<file path="src/rtl/hilo_div_sequencer.sv">
// Iterative HI/LO engine: 1-bit/cycle restoring DIV/DIVU, owns the HI/LO registers.
// Define HILO_MULT_EN to add shift-add MULT/MULTU; otherwise op_sel 10/11 are accepted as NOPs.
module hilo_div_sequencer #(
    parameter int XLEN = 32
) (
    input  logic            clock,
    input  logic            reset_n,
    input  logic            start,
    input  logic [1:0]      op_sel,
    input  logic [XLEN-1:0] rs,
    input  logic [XLEN-1:0] rt,
    input  logic            flush,
    input  logic            mthi_we,
    input  logic            mtlo_we,
    input  logic [XLEN-1:0] wdata,
    input  logic            mf_req,
    output logic            ready,
    output logic            busy,
    output logic            done,
    output logic            stall,
    output logic [XLEN-1:0] hi,
    output logic [XLEN-1:0] lo
);

    localparam int CNT_W = $clog2(XLEN);

    typedef enum logic [1:0] {
        IDLE = 2'd0,
        CALC = 2'd1,
        FIX  = 2'd2
    } state_t;

    state_t state, state_nxt;

    logic [CNT_W-1:0]  cnt;
    logic              accept, launch;
    logic              is_signed, rs_neg, rt_neg;
    logic signed [XLEN-1:0] rs_s, rt_s;
    logic [XLEN-1:0]   rs_mag, rt_mag;
    logic              neg_q, neg_r, div_zero;
    logic [XLEN-1:0]   dvsr;
    logic [XLEN:0]     rem, rem_step;
    logic [XLEN+1:0]   rem_sh, diff;
    logic [XLEN-1:0]   quo, quo_step;
    logic [XLEN-1:0]   res_hi, res_lo;
`ifdef HILO_MULT_EN
    logic              mult_op;
    logic [XLEN:0]     acc;
    logic [2*XLEN-1:0] prod;
`endif

    function automatic logic [XLEN-1:0] negate(input logic [XLEN-1:0] v, input logic neg);
        return neg ? (~v + XLEN'(1)) : v;
    endfunction

`ifdef HILO_MULT_EN
    function automatic logic [2*XLEN-1:0] negate_wide(input logic [2*XLEN-1:0] v, input logic neg);
        return neg ? (~v + (2*XLEN)'(1)) : v;
    endfunction
`endif

    assign ready  = (state == IDLE);
    assign busy   = (state == CALC) || (state == FIX);
    assign stall  = busy & (mf_req | start | mthi_we | mtlo_we);
    assign accept = start & ready & ~flush;
`ifdef HILO_MULT_EN
    assign launch = accept;
`else
    // Multiply opcodes are swallowed without leaving IDLE.
    assign launch = accept & ~op_sel[1];
`endif

    assign is_signed = ~op_sel[0];
    assign rs_s      = rs;
    assign rt_s      = rt;
    assign rs_neg    = is_signed && (rs_s < 0);
    assign rt_neg    = is_signed && (rt_s < 0);
    assign rs_mag    = negate(rs, rs_neg);
    assign rt_mag    = negate(rt, rt_neg);

    always_comb begin
        state_nxt = state;
        case (state)
            IDLE:    if (launch) state_nxt = CALC;
            CALC: begin
                if (flush)                          state_nxt = IDLE;
                else if (cnt == CNT_W'(XLEN - 1))   state_nxt = FIX;
            end
            FIX:     state_nxt = IDLE;
            default: state_nxt = IDLE;
        endcase
    end

    always_ff @(posedge clock or negedge reset_n) begin
        if (!reset_n) begin
            state <= IDLE;
            cnt   <= '0;
        end else begin
            state <= state_nxt;
            if (launch)              cnt <= '0;
            else if (state == CALC)  cnt <= cnt + CNT_W'(1);
        end
    end

    // Iteration step: restoring divide by default, shift-add when multiplying.
    always_comb begin
        rem_sh = {rem, quo[XLEN-1]};
        diff   = rem_sh - {2'b00, dvsr};
        if (diff[XLEN+1]) begin
            rem_step = rem_sh[XLEN:0];
            quo_step = {quo[XLEN-2:0], 1'b0};
        end else begin
            rem_step = diff[XLEN:0];
            quo_step = {quo[XLEN-2:0], 1'b1};
        end
`ifdef HILO_MULT_EN
        acc = quo[0] ? (rem + {1'b0, dvsr}) : rem;
        if (mult_op) begin
            rem_step = {1'b0, acc[XLEN:1]};
            quo_step = {acc[0], quo[XLEN-1:1]};
        end
`endif
    end

    always_ff @(posedge clock) begin
        if (launch) begin
            rem      <= '0;
            neg_q    <= rs_neg ^ rt_neg;
            neg_r    <= rs_neg;
            div_zero <= (rt == '0);
`ifdef HILO_MULT_EN
            mult_op  <= op_sel[1];
            dvsr     <= op_sel[1] ? rs_mag : rt_mag;
            quo      <= op_sel[1] ? rt_mag : rs_mag;
`else
            dvsr     <= rt_mag;
            quo      <= rs_mag;
`endif
        end else if (state == CALC) begin
            rem <= rem_step;
            quo <= quo_step;
        end
    end

    // A zero divisor leaves the raw dividend magnitude in rem, so sign fix restores rs.
    always_comb begin
        res_lo = div_zero ? '1 : negate(quo, neg_q);
        res_hi = negate(rem[XLEN-1:0], neg_r);
`ifdef HILO_MULT_EN
        prod = negate_wide({rem[XLEN-1:0], quo}, neg_q);
        if (mult_op) begin
            res_hi = prod[2*XLEN-1:XLEN];
            res_lo = prod[XLEN-1:0];
        end
`endif
    end

    always_ff @(posedge clock or negedge reset_n) begin
        if (!reset_n) begin
            hi   <= '0;
            lo   <= '0;
            done <= 1'b0;
        end else begin
            done <= 1'b0;
            if (state == FIX && !flush) begin
                hi   <= res_hi;
                lo   <= res_lo;
                done <= 1'b1;
            end else if (state == IDLE) begin
                if (mthi_we) hi <= wdata;
                if (mtlo_we) lo <= wdata;
            end
        end
    end

endmodule
</file>
<file path="config.mk">
export PLATFORM = ihp-sg13g2
export DESIGN_NAME = hilo_div_sequencer
export DESIGN_NICKNAME = d
export VERILOG_FILES = /design/src/rtl/hilo_div_sequencer.sv
export SDC_FILE = /design/constraint.sdc
export NUM_CORES = 1
export LEC_CHECK = 0
export BUFFER_PORTS_ARGS = -buffer_cell sg13g2_buf_1
export CAP_MARGIN = 15
export CORE_UTILIZATION = 55
export CTS_CLUSTER_DIAMETER = 80
export CTS_CLUSTER_SIZE = 4
export DETAILED_ROUTE_END_ITERATION = 10
export PLACE_DENSITY = 0.74
export SYNTH_ARGS = -nofsm -noshare
export SYNTH_HDL_FRONTEND = slang
export SYNTH_SLANG_ARGS = --single-unit
</file>
<file path="constraint.sdc">
create_clock -name clock -period 5.5 [get_ports clock]
set_input_delay 0.55 -clock clock [delete_from_list [all_inputs] [get_ports clock]]
set_output_delay 0.55 -clock clock [all_outputs]
set_load 0.1 [all_outputs]
</file>
Yosys cells after proc, flatten, opt, wreduce, memory -nomap -nowiden
Index checks and enable logic that the tools add are counted.
W data, S select, Z words.
- shifts and indexed selects: 0
- divide/modulo/power cells: 0
- bitwise gates (word level): 15
- reduce and logical (&&, ||, !) cells: 14
- equal/unequal tests: 5
- magnitude comparators: 2
- $mul: 0
- mux-type cells: 22
- add/sub/neg operators: 6
- operators with widths (operator ; count):
    $mux W32 ; 13
    $add A32 B1 Y32 const B ; 4
    $not A32 Y32 ; 4
    $lt A32 B1 Y1 const B ; 2
    $sub A34 B32 Y34 ; 1
    $mux W33 ; 1
    $logic_not A32 Y1 ; 1
    $mux W5 ; 2
    $reduce_bool A2 Y1 ; 4
    $mux W2 ; 3
    $reduce_and A2 Y1 ; 3
    $add A5 B1 Y5 const B ; 1
    $eq A5 B5 Y1 const B ; 1
    $and A1 B1 Y1 ; 4
    $pmux W2 S2 ; 1
    $logic_and A1 B1 Y1 ; 3
    $ne A3 B2 Y1 const B ; 1
    $not A1 Y1 ; 3
    $or A1 B1 Y1 ; 3
    $eq A2 B1 Y1 const B ; 1
    $eq A2 B2 Y1 const B ; 1
    $logic_not A2 Y1 ; 1
    $mux W1 ; 2
    $ne A2 B1 Y1 const B ; 1
    other kinds (3) ; 3
- bits in latches: 0
- logic and storage cells: 75
- register bits: 172
- memories kept: 0
- RAM bits: 0
- ROM bits: 0
- bits of input ports: 105

Depth between registers and ports, before layout
Gate-level depths: netlist of the first run.
- depth in word-level cells: 6
- gate-level depth with buffers: 15
- depth with buffers taken out: 11

Worst setup path before layout of the first run
Ideal clock, no wire load.
- path type: input -> register
- from: input rt[0]
- to: register dvsr[31]
- setup time: 128 ps
- stages: 13
- arrival time: 2331 ps
- path slack: 3041 ps
- path through: or4_1 nor4_2 nand4_1 nor4_2 nand3b_1 buf_1 or4_1 buf_1 or4_1 nor3_1 nor2b_1 o21ai_1 o21ai_1
- word-level cells in the longest chain between the ends: 3
- elaborated cells between the ends (all ways): 5
- ends and longest elaborated chain (what ; line ; RTL):
    start, declared ; 11 ; input logic [XLEN-1:0] rt,
    $not A32 Y32 / $lt A32 B1 Y1 (equally long branches) ; 53, 77 ;
    $add A32 B1 Y32 / $logic_and A1 B1 Y1 (equally long branches) ; 53, 77 ;
    $mux W32 (*) ; 53 ; return neg ? (~v + XLEN'(1)) : v;
    end signal, assigned ; 136 ; dvsr <= rt_mag;
    end, declared ; 41 ; logic [XLEN-1:0] dvsr;
Every way passes the cells marked *; elsewhere a longest branch is shown, timed or not.
A chain may end at the register's enable or synchronous reset.

Worst setup path after layout of the first run
- from: register rem[2]
- to: register rem[21]
- word-level cells in the longest chain between the ends: 2
- ends and longest elaborated chain (what ; line ; RTL):
    start, declared ; 42 ; logic [XLEN:0] rem, rem_step;
    start signal, assigned ; 140 ; rem <= rem_step;
    $sub A34 B32 Y34 ; 108 ; diff = rem_sh - {2'b00, dvsr};
    $mux W33 ; 109 ; if (diff[XLEN+1]) begin
Every way passes these cells.

==> impl_metrics.csv, run 1 <==
group,metric,value,unit
detailed_routing,wl_metal2,23100,um
critical_path,r2r_setup_slack,2460,ps
sta,hold_viol,0,
power_and_ir_drop,swShare,33.9,%
detailed_routing,wire_per_inst,26.2,um
grt,grt_pass1_vias,11500,
synth,yosys.cell_types.count,33,
floorplan,start_util,56.1,%
power_and_ir_drop,switchingPower,1870,uW
clock_tree,cts-resized-gates,0,
finish,fillers,2064,
run_status,status,"finished, violations left",
critical_path,crit_fanout,8,
hold_path,hold_path_depth,2,
run_status,violations,"fanout limit",
detailed_routing,drtAntennaViolNets,0,
floorplan,core_area,39200,um2
detailed_routing,vias_per_cell,6.22,
detailed_routing,metal3WireLength,23700,um
grt,grt_start_max_net_pins,17,
power_and_ir_drop,power_density,217,nW/um2
finish,flow.area_growth_from_synthesis,15.1,%
clock_tree,numCtsBuffers,49,
power_and_ir_drop,pwr-share-clk,23.6,%
sta,fin_skew,7.63,ps
floorplan,die_x,235,um
clock_tree,ctsHoldBuffers,0,
critical_path,worstPathArrival,3290,ps
critical_path,cp-end-kind,"register",
detailed_routing,drcViolationCount,0,
grt,grt_pass1_wl,75200,um
synth,syn_area,22000,um2
hold_path,hold_path.class,"reg -> reg",
floorplan,well_tap_count,0,
grt,grt_overflow_total,0,
sta,tightestPinTransition,456,ps
power_and_ir_drop,leakage,1.00,uW
place,gp_congestion,0.498,
synth,yosysSeqAreaShare,38.3,%
synth,synth_flop_cell,"dfrbpq_1",
clock_tree,cts_root_buf,"buf_8",
synth,synth_top_cell_by_area,"dfrbpq_1",
synth,netlist.area_leader.share,38.3,%
sta,fmax,329,MHz
floorplan,fp.dieH,235,um
clock_tree,clock_latency,370,ps
clock_tree,cts_setup_buffers,0,
sta,setup_viol,0,
sta,relSlewSlack,81.8,%
critical_path,worstSetupStartpointType,"register",
power_and_ir_drop,p_int,3640,uW
sta,fin_crit,3040,ps
detailed_routing,drt_iter0_markers,633,
clock_tree,clock-sinks,172,
power_and_ir_drop,ir_drop,5420,uV
finish,antenna_cells,0,
sta,tns,0,ps
place,dp_hpwl,40000,um
grt,grtUsageTotal,11.5,%
power_and_ir_drop,combPwrFrac,33.9,%
critical_path,worstSetupPathType,"reg -> reg",
grt,grt_antenna_before_repair,0,
finish,nNetsFinal,1964,
floorplan,io_pins,173,
synth,syn_inst,1556,
floorplan,die_area,55200,um2
detailed_routing,drt_first_pass_iters,5,
place,dp_cells,1808,
clock_tree,clk_pin_slew,30,ps
place,port_buffers,172,
synth,syn_avg_cell_area,14.1,um2
synth,ys_warn_count,1,
power_and_ir_drop,p_seq_share,42.4,%
synth,ys_ff_latch,172,
finish,seqCellArea,8430,um2
finish,multi_input_area,12000,um2
clock_tree,cts_tree,"done",
flow_run,cap_violations,0,
critical_path,required,5750,ps
critical_path,rr_worst_depth,14,
sta,final_max_slew_viol_count,0,
floorplan,rows,52,
synth,synthTopCellsByArea,"dfrbpq_1 38%, o21ai_1 7.7%, xnor2_1 5.6%, nand2_1 5.2%, xor2_1 5.1%",
sta,fanout_violations,1,
finish,stdcell_count,1869,
sta,rsz0062_at_grt,"no",
sta,finalCritPeriodShare,55.3,%
clock_tree,h-tree-depth,5,
detailed_routing,vias,11600,
clock_tree,clock_tree.buffer_depth,3,
detailed_routing,routed-wl-metal4,1930,um
detailed_routing,routed_wirelength,48900,um
finish,drive_gt1_share,3.00,%
## per-stage QoR
step	setup WS [ps]	cell area, um2	total power, uW	utilization, %	hold slack [ps]
5_1_grt	2260	25300	5770	64.5	309
3_5_place_dp	2380	23800	4180	60.5	278
4_1_cts	2540	25300	5490	64.5	286
2_1_floorplan	3040	22700	3770	-	262
3_3_place_gp	2420	23800	4140	60.5	275
6_report	2460	25300	5500	64.5	280
## kinds of logic after synthesis
group | share of synthesized area [%]
AOI/OAI and AO/OA | 16.8
xor gates and xnor gates | 10.8
buffers and inverters | 7.03
DFF | 38.3
muxes | 1.81
other | 0.0330
and+or+nand+nor | 25.2
## cell usage in the layout (no fill, tap or decap), types with 2 or more instances in the layout
| cell | n |
|---|---|
| nor2b_1 | 42 |
| mux2_1 | 22 |
| nor3_1 | 41 |
| nand3b_1 | 10 |
| buf_1 | 300 |
| nor2_1 | 88 |
| xnor2_1 | 85 |
| and3_1 | 4 |
| tiehi | 100 |
| or3_1 | 12 |
| nor4_1 | 19 |
| buf_8 | 33 |
| a22oi_1 | 36 |
| a21oi_1 | 64 |
| nor4_2 | 5 |
| nand2_1 | 157 |
| dfrbpq_1 | 172 |
| xor2_1 | 78 |
| buf_16 | 16 |
| nand2b_1 | 50 |
| nand4_1 | 39 |
| a221oi_1 | 37 |
| or2_1 | 22 |
| and2_1 | 17 |
| or4_1 | 28 |
| o21ai_1 | 186 |
| inv_1 | 87 |
| a21o_1 | 39 |
| and4_1 | 2 |
| nand3_1 | 76 |
## final timing paths
check | to | start
worst min register to register | dvsr[30] | dvsr[30]
worst max-delay path | rem[21] | rem[2]
worst max register to register | rem[21] | rem[2]
worst min-delay path | dvsr[30] | dvsr[30]
min in group asynchronous | hi[22] | reset_n
max in group asynchronous | cnt[4] | reset_n
## layer usage
| layer | GRT usage (%) | vias to the layer above | share of wire [%] |
|---|---|---|---|
| Metal4 | 0.315 | 19 | 4.0 |
| Metal1 | - | 6003 | - |
| Metal5 | 0.101 | - | 0.39 |
| Metal2 | 26.2 | 5262 | 47 |
| Metal3 | 20.1 | 342 | 48 |
## power groups by stage
stage               Combinational (uW)  Clock, uW  Sequential (uW)
CTS                               1850       1300             2330
global route                      2040       1360             2370
floorplan                         1340          0             2430
global placement                  1810          0             2340
detailed placement                1840          0             2350
finish                            1870       1300             2340
## worst max-delay path, stage by stage, from the launching register on
cell and delay, ps:
dfrbpq_1 290, nor2b_1 170, a221oi_1 60, a221oi_1 370, o21ai_1 220, a21oi_1 180
a21oi_2 140, a221oi_1 320, or4_1 250, nand3_1 160, buf_1 190, buf_1 170
buf_1 160, or4_1 200, nand4_1 50
## sequential cells by signal, indices dropped and copies added (netlist names)
name and flops:
hi 32, neg_q 1, lo 32, dvsr 32
div_zero 1, state 2, neg_r 1, quo 32
cnt 5, done 1, rem 33
## cell usage after synthesis, types with 36 or more instances
master    instances
nor2b_1          42
a21oi_1          64
nor3_1           41
xor2_1           78
inv_1            75
nand3_1          76
a22oi_1          36
xnor2_1          85
nand4_1          39
dfrbpq_1        172
o21ai_1         186
nand2b_1         50
a221oi_1         37
a21o_1           39
nand2_1         157
buf_1           134
nor2_1           88
## cell type report
type / count / area share, %
Clock inverter: 12 / 0.258
Multi-Input combinational cell: 1161 / 47.5
Sequential cell: 172 / 33.3
Inverter: 75 / 1.61
Timing Repair Buffer: 300 / 8.60
Tie cell: 100 / 2.87
Clock buffer: 49 / 5.94
No activity file was read; power rests on OpenSTA's default activity.
==> run 2, diff against run 1 <==
--- a/config.mk
+++ b/config.mk
@@ -5,13 +5,14 @@
 export SDC_FILE = /design/constraint.sdc
 export NUM_CORES = 1
 export LEC_CHECK = 0
+export ABC_AREA = 1
 export BUFFER_PORTS_ARGS = -buffer_cell sg13g2_buf_1
 export CAP_MARGIN = 15
-export CORE_UTILIZATION = 55
+export CORE_UTILIZATION = 53
 export CTS_CLUSTER_DIAMETER = 80
 export CTS_CLUSTER_SIZE = 4
 export DETAILED_ROUTE_END_ITERATION = 10
-export PLACE_DENSITY = 0.74
+export PLACE_DENSITY = 0.75
 export SYNTH_ARGS = -nofsm -noshare
 export SYNTH_HDL_FRONTEND = slang
 export SYNTH_SLANG_ARGS = --single-unit
==> constraint.sdc (replaced) <==
create_clock -name clock -period 2.74 [get_ports clock]
set_input_delay 0.274 -clock clock [delete_from_list [all_inputs] [get_ports clock]]
set_output_delay 0.274 -clock clock [all_outputs]
set_load 0.1 [all_outputs]
==> impl_metrics.csv, run 2 <==
group,metric,value,unit
critical_path,critPathMostFrequentCell,"buf_1",
place,port_buffers,172,
critical_path,required,2990,ps
synth,netlist.area_leader.share,40.1,%
floorplan,die_x,234,um
synth,synth_top_cell_by_area,"dfrbpq_1",
critical_path,worst-path-buf-inv,22,
detailed_routing,drcViolationCount,0,
synth,syn_area,21000,um2
critical_path,crit_fanout,3,
synth,ys_warn_count,1,
sta,hold_viol,0,
detailed_routing,routed_wirelength,51900,um
detailed_routing,drt_first_pass_iters,5,
finish,antenna_cells,0,
power_and_ir_drop,p_total,11600,uW
power_and_ir_drop,leakage,0.876,uW
finish,layout_common_cells,"572 x buf_1, 215 x nand2_1, 188 x a21oi_1",
clock_tree,cts_tree,"done",
sta,relSlewSlack,80.9,%
clock_tree,ctsHoldBuffers,0,
sta,fanout_violations,1,
synth,ys_ff_latch,172,
detailed_routing,vias,13100,
sta,setup_viol,42,
critical_path,max_stage_delay,200,ps
floorplan,fp.dieH,234,um
finish,regMostFlops,"rem",
synth,synthTopCellsByArea,"dfrbpq_1 40%, nand2_1 9.1%, a21oi_1 8.5%, nand3_1 6.8%, o21ai_1 5.7%",
finish,largest_reg_flops,33,
sta,tightestPinTransition,479,ps
detailed_routing,drt_iter0_markers,874,
finish,fillers,1919,
sta,final_max_slew_viol_count,0,
run_status,status,"finished, violations left",
sta,fin_crit,3480,ps
grt,grt_overflow_total,0,
floorplan,start_util,53.9,%
grt,grt_antenna_before_repair,0,
detailed_routing,wire_per_inst,22.6,um
critical_path,cp-end-kind,"register",
grt,grt_start_max_net_pins,17,
synth,yosysSeqAreaShare,40.1,%
sta,rsz0062_at_grt,"yes",
clock_tree,clock_tree.buffer_depth,3,
grt,grtUsageTotal,11.6,%
place,dp_hpwl,39500,um
critical_path,cpLargestDelayFamily,"buffers and inverters",
synth,yosys.cell_types.count,33,
place,dp_slack,-480,ps
place,gp_congestion,0.481,
floorplan,well_tap_count,0,
floorplan,core_area,39100,um2
critical_path,worstSetupPathType,"reg -> reg",
finish,drive_gt1_share,10.7,%
clock_tree,cts_root_buf,"buf_8",
synth,synth_flop_cell,"dfrbpq_1",
finish,stdcell_count,2294,
floorplan,rows,52,
power_and_ir_drop,ir_drop,9940,uV
sta,tns,-19770,ps
synth,synth_top_cells_by_count,"263 x nand2_1, 197 x a21oi_1, 172 x dfrbpq_1",
floorplan,die_area,54900,um2
place,dp_cells,2091,
hold_path,hold_path.class,"in -> reg",
run_status,violations,"fanout limit, setup timing",
grt,grt_pass1_vias,11800,
clock_tree,clk_pin_slew,30,ps
finish,flow.area_growth_from_synthesis,31.6,%
clock_tree,numCtsBuffers,49,
sta,worst_slack,-744,ps
finish,final_common_cell,"buf_1",
power_and_ir_drop,power_density,417,nW/um2
clock_tree,clock_latency,370,ps
finish,nNetsFinal,2389,
synth,syn_inst,1624,
clock_tree,h-tree-depth,5,
sta,fmax,287,MHz
synth,syn_avg_cell_area,13.0,um2
finish,fin_util,70.9,%
detailed_routing,drtAntennaViolNets,0,
floorplan,io_pins,173,
clock_tree,clock-sinks,172,
detailed_routing,vias_per_cell,5.69,
flow_run,cap_violations,0,
critical_path,cp_slowest_cell,"dfrbpq_2",
sta,finalCritPeriodShare,127,%
sta,fin_skew,9.16,ps
grt,grt_pass1_wl,75800,um
critical_path,worstPathArrival,3730,ps
synth,synth.most_common_cell,"nand2_1",
critical_path,worstSetupStartpointType,"register",
run 2: changes by cell type after synthesis, sizes merged, moves of 63 or more:
cell   before  now
a21oi      65  202
nor2       88  171
nand2     157  267
inv        75  170
nand3      76  158
xor2       78   15
run 2: final timing paths:
kind / from / endpoint / depth (start not counted) / slack (ps)
worst max-delay path: rem[0] / rem[17] / 43 / -740
worst min-delay path: rs[8] / quo[8] / 3 / 120
worst max register to register: rem[0] / rem[17] / 43 / -740
worst min register to register: cnt[4] / cnt[4] / 1 / 290
max in group asynchronous: reset_n / hi[22] / 4 / 1710
min in group asynchronous: reset_n / hi[2] / 1 / 300
run 2: power by group:
part / switching, uW / internal (uW)
combinational: 2550 / 1770
clock: 850 / 1740
sequential: 437 / 4200
run 2: area by class of cell:
cell class	instances	area, um2	share of cell area [%]
Inverter	170	996	3.60
Multi-Input combinational cell	1183	11200	40.4
Sequential cell	172	8430	30.5
Timing Repair Buffer	608	4780	17.3
Tie cell	100	726	2.62
Clock buffer	49	1500	5.43
Clock inverter	12	65.3	0.236
run 2: what timing repair did:
action	in CTS	in global routing
pin swaps	3	58
setup buffers	43	106
resized for setup	9	116
endpoints found under the setup margin	42	65
run 2: worst register-to-register path: cells and delay by family (launching register included):
family,cells,stage delay [ps]
compound gates,2,100
xor+xnor,1,90
simple gates,18,1410
flops,1,200
buf+inv,22,1580
run 2: kinds of logic after synthesis:
| family | share of synthesized area, % |
|---|---|
| AND/OR/NAND/NOR | 28.0 |
| XOR/XNOR | 5.18 |
| flip-flops | 40.1 |
| other | 0.0345 |
| AO/OA/AOI/OAI | 18.2 |
| buffers and inverters | 8.55 |
run 2: stage by stage:
stage	hold WS [ps]	cell area (um2)
6_report	124	27700
5_1_grt	109	27700
4_1_cts	105	26400
3_5_place_dp	287	24500
3_3_place_gp	277	24500
2_1_floorplan	263	21900
run 2: metal layers:
layer   up-vias  wire length, um  track usage [%]
Metal3      539            21900             18.1
Metal5        -                8                0
Metal1     6733                -                -
Metal4        4             3220            0.342
Metal2     5783            26700             29.1
==> run 3, diff against run 2 <==
--- a/config.mk
+++ b/config.mk
@@ -8,7 +8,9 @@
 export ABC_AREA = 1
 export BUFFER_PORTS_ARGS = -buffer_cell sg13g2_buf_1
 export CAP_MARGIN = 15
+export CORE_ASPECT_RATIO = 0.8
 export CORE_UTILIZATION = 53
+export CTS_BUF_LIST = sg13g2_buf_16
 export CTS_CLUSTER_DIAMETER = 80
 export CTS_CLUSTER_SIZE = 4
 export DETAILED_ROUTE_END_ITERATION = 10
==> impl_metrics.csv, run 3 (synthesized netlist as in run 2, its figures left out) <==
group,metric,value,unit
place,port_buffers,172,
detailed_routing,drt_iter0_markers,922,
clock_tree,h-tree-depth,5,
sta,tightestPinTransition,485,ps
hold_path,hold_path.class,"in -> reg",
sta,whs,199,ps
finish,antenna_cells,0,
critical_path,required,2900,ps
clock_tree,ctsHoldBuffers,0,
sta,fmax,282,MHz
finish,flow.area_growth_from_synthesis,34.4,%
clock_tree,numCtsBuffers,49,
grt,grt_antenna_before_repair,0,
clock_tree,cts_tree,"done",
detailed_routing,wire_per_inst,24.5,um
floorplan,start_util,54.4,%
detailed_routing,drcViolationCount,0,
sta,hold_viol,0,
grt,grt_pass1_wl,83300,um
detailed_routing,vias,13500,
detailed_routing,routed_wirelength,56700,um
sta,final_max_slew_viol_count,0,
critical_path,max_stage_delay,200,ps
critical_path,cp_slowest_cell,"dfrbpq_2",
sta,rsz0062_at_grt,"yes",
floorplan,well_tap_count,0,
critical_path,crit_fanout,3,
place,dp_slack,-586,ps
sta,fin_skew,26.5,ps
critical_path,cp-end-kind,"register",
finish,nNetsFinal,2410,
sta,relSlewSlack,80.7,%
grt,grtUsageTotal,12.8,%
sta,finalCritPeriodShare,129,%
detailed_routing,drtAntennaViolNets,0,
place,dp_hpwl,42200,um
detailed_routing,wl_metal2,27000,um
finish,regMostFlops,"rem",
floorplan,die_x,258,um
detailed_routing,vias_per_cell,5.83,
place,dp_cells,2101,
detailed_routing,routed-wl-metal4,3730,um
clock_tree,clock-sinks,172,
critical_path,worstSetupStartpointType,"register",
run_status,status,"finished, violations left",
finish,largest_reg_flops,33,
sta,tns,-24510,ps
sta,setup_viol,49,
clock_tree,clk_pin_slew,20,ps
power_and_ir_drop,power_density,446,nW/um2
grt,grt_start_max_net_pins,17,
finish,final_common_cell,"buf_1",
critical_path,worstPathArrival,3700,ps
detailed_routing,drt_first_pass_iters,5,
floorplan,fp.dieH,213,um
sta,worst_slack,-800,ps
critical_path,critPathMostFrequentCell,"buf_1",
floorplan,die_area,54900,um2
finish,layout_common_cells,"605 x buf_1, 231 x nand2_1, 191 x a21oi_1",
finish,drive_gt1_share,8.64,%
power_and_ir_drop,ir_drop,11400,uV
finish,fillers,1755,
grt,grt_pass1_vias,12800,
place,gp_congestion,0.534,
clock_tree,clock_latency,310,ps
flow_run,cap_violations,0,
floorplan,rows,46,
clock_tree,clock_tree.buffer_depth,3,
sta,fin_crit,3540,ps
run_status,violations,"fanout limit, setup timing",
sta,fanout_violations,1,
finish,stdcell_count,2315,
floorplan,core_area,38600,um2
clock_tree,cts_root_buf,"buf_16",
grt,grt_overflow_total,0,
power_and_ir_drop,leakage,0.847,uW
floorplan,io_pins,173,
detailed_routing,metal3WireLength,25800,um
critical_path,worstSetupPathType,"reg -> reg",
-- run 3: power breakdown --
part	switching, uW	internal, uW
logic	2600	1690
clock network	1030	2600
registers	466	4210
-- run 3: repair_timing --
| action | CTS | global route |
|---|---|---|
| endpoints found under the setup margin | 52 | 67 |
| hold endpoints to repair | 0 | 0 |
| setup buffers | 73 | 87 |
| pin swaps | 4 | 27 |
| resized for setup | 30 | 38 |
-- run 3: area by class of cell --
class                           instances  area (um2)  area share [%]
Clock buffer                           49        2220            7.86
Clock inverter                         12        65.3           0.231
Inverter                              170         967            3.42
Multi-Input combinational cell       1183       11100            39.2
Sequential cell                       172        8430            29.8
Tie cell                              100         726            2.57
Timing Repair Buffer                  629        4760            16.8
-- run 3: path summary, 6_finish.rpt --
kind / startpoint / end / slack, ps / cells after the start
max: rem[0] / rem[1] / -800 / 46
min: rt[31] / dvsr[31] / 200 / 3
max reg2reg: rem[0] / rem[1] / -800 / 46
min reg2reg: cnt[4] / cnt[4] / 290 / 1
max in group asynchronous: reset_n / hi[31] / 1550 / 4
min in group asynchronous: reset_n / state[1] / 370 / 1
-- run 3: stage by stage --
stage / instance area [um2] / util, % / total power [uW]
2_1_floorplan: 21900 / - / 7120
3_3_place_gp: 24600 / 63.6 / 8140
3_5_place_dp: 24600 / 63.6 / 8260
4_1_cts: 27500 / 71.2 / 12200
5_1_grt: 28300 / 73.1 / 13200
6_report: 28300 / 73.1 / 12600
-- run 3: worst max-delay path, delay by kind of cell (launching register included) --
kind / cells / cell delay [ps]
buf+inv: 40 / 2790
compound gates: 1 / 40
simple gates: 4 / 250
xor+xnor: 1 / 110
flops: 1 / 200
-- run 3: routing by layer --
layer	global-route usage, %	part of all wire [%]
Metal4	0.607	6.6
Metal3	21.7	45
Metal2	29.8	48
Metal5	0	0.38
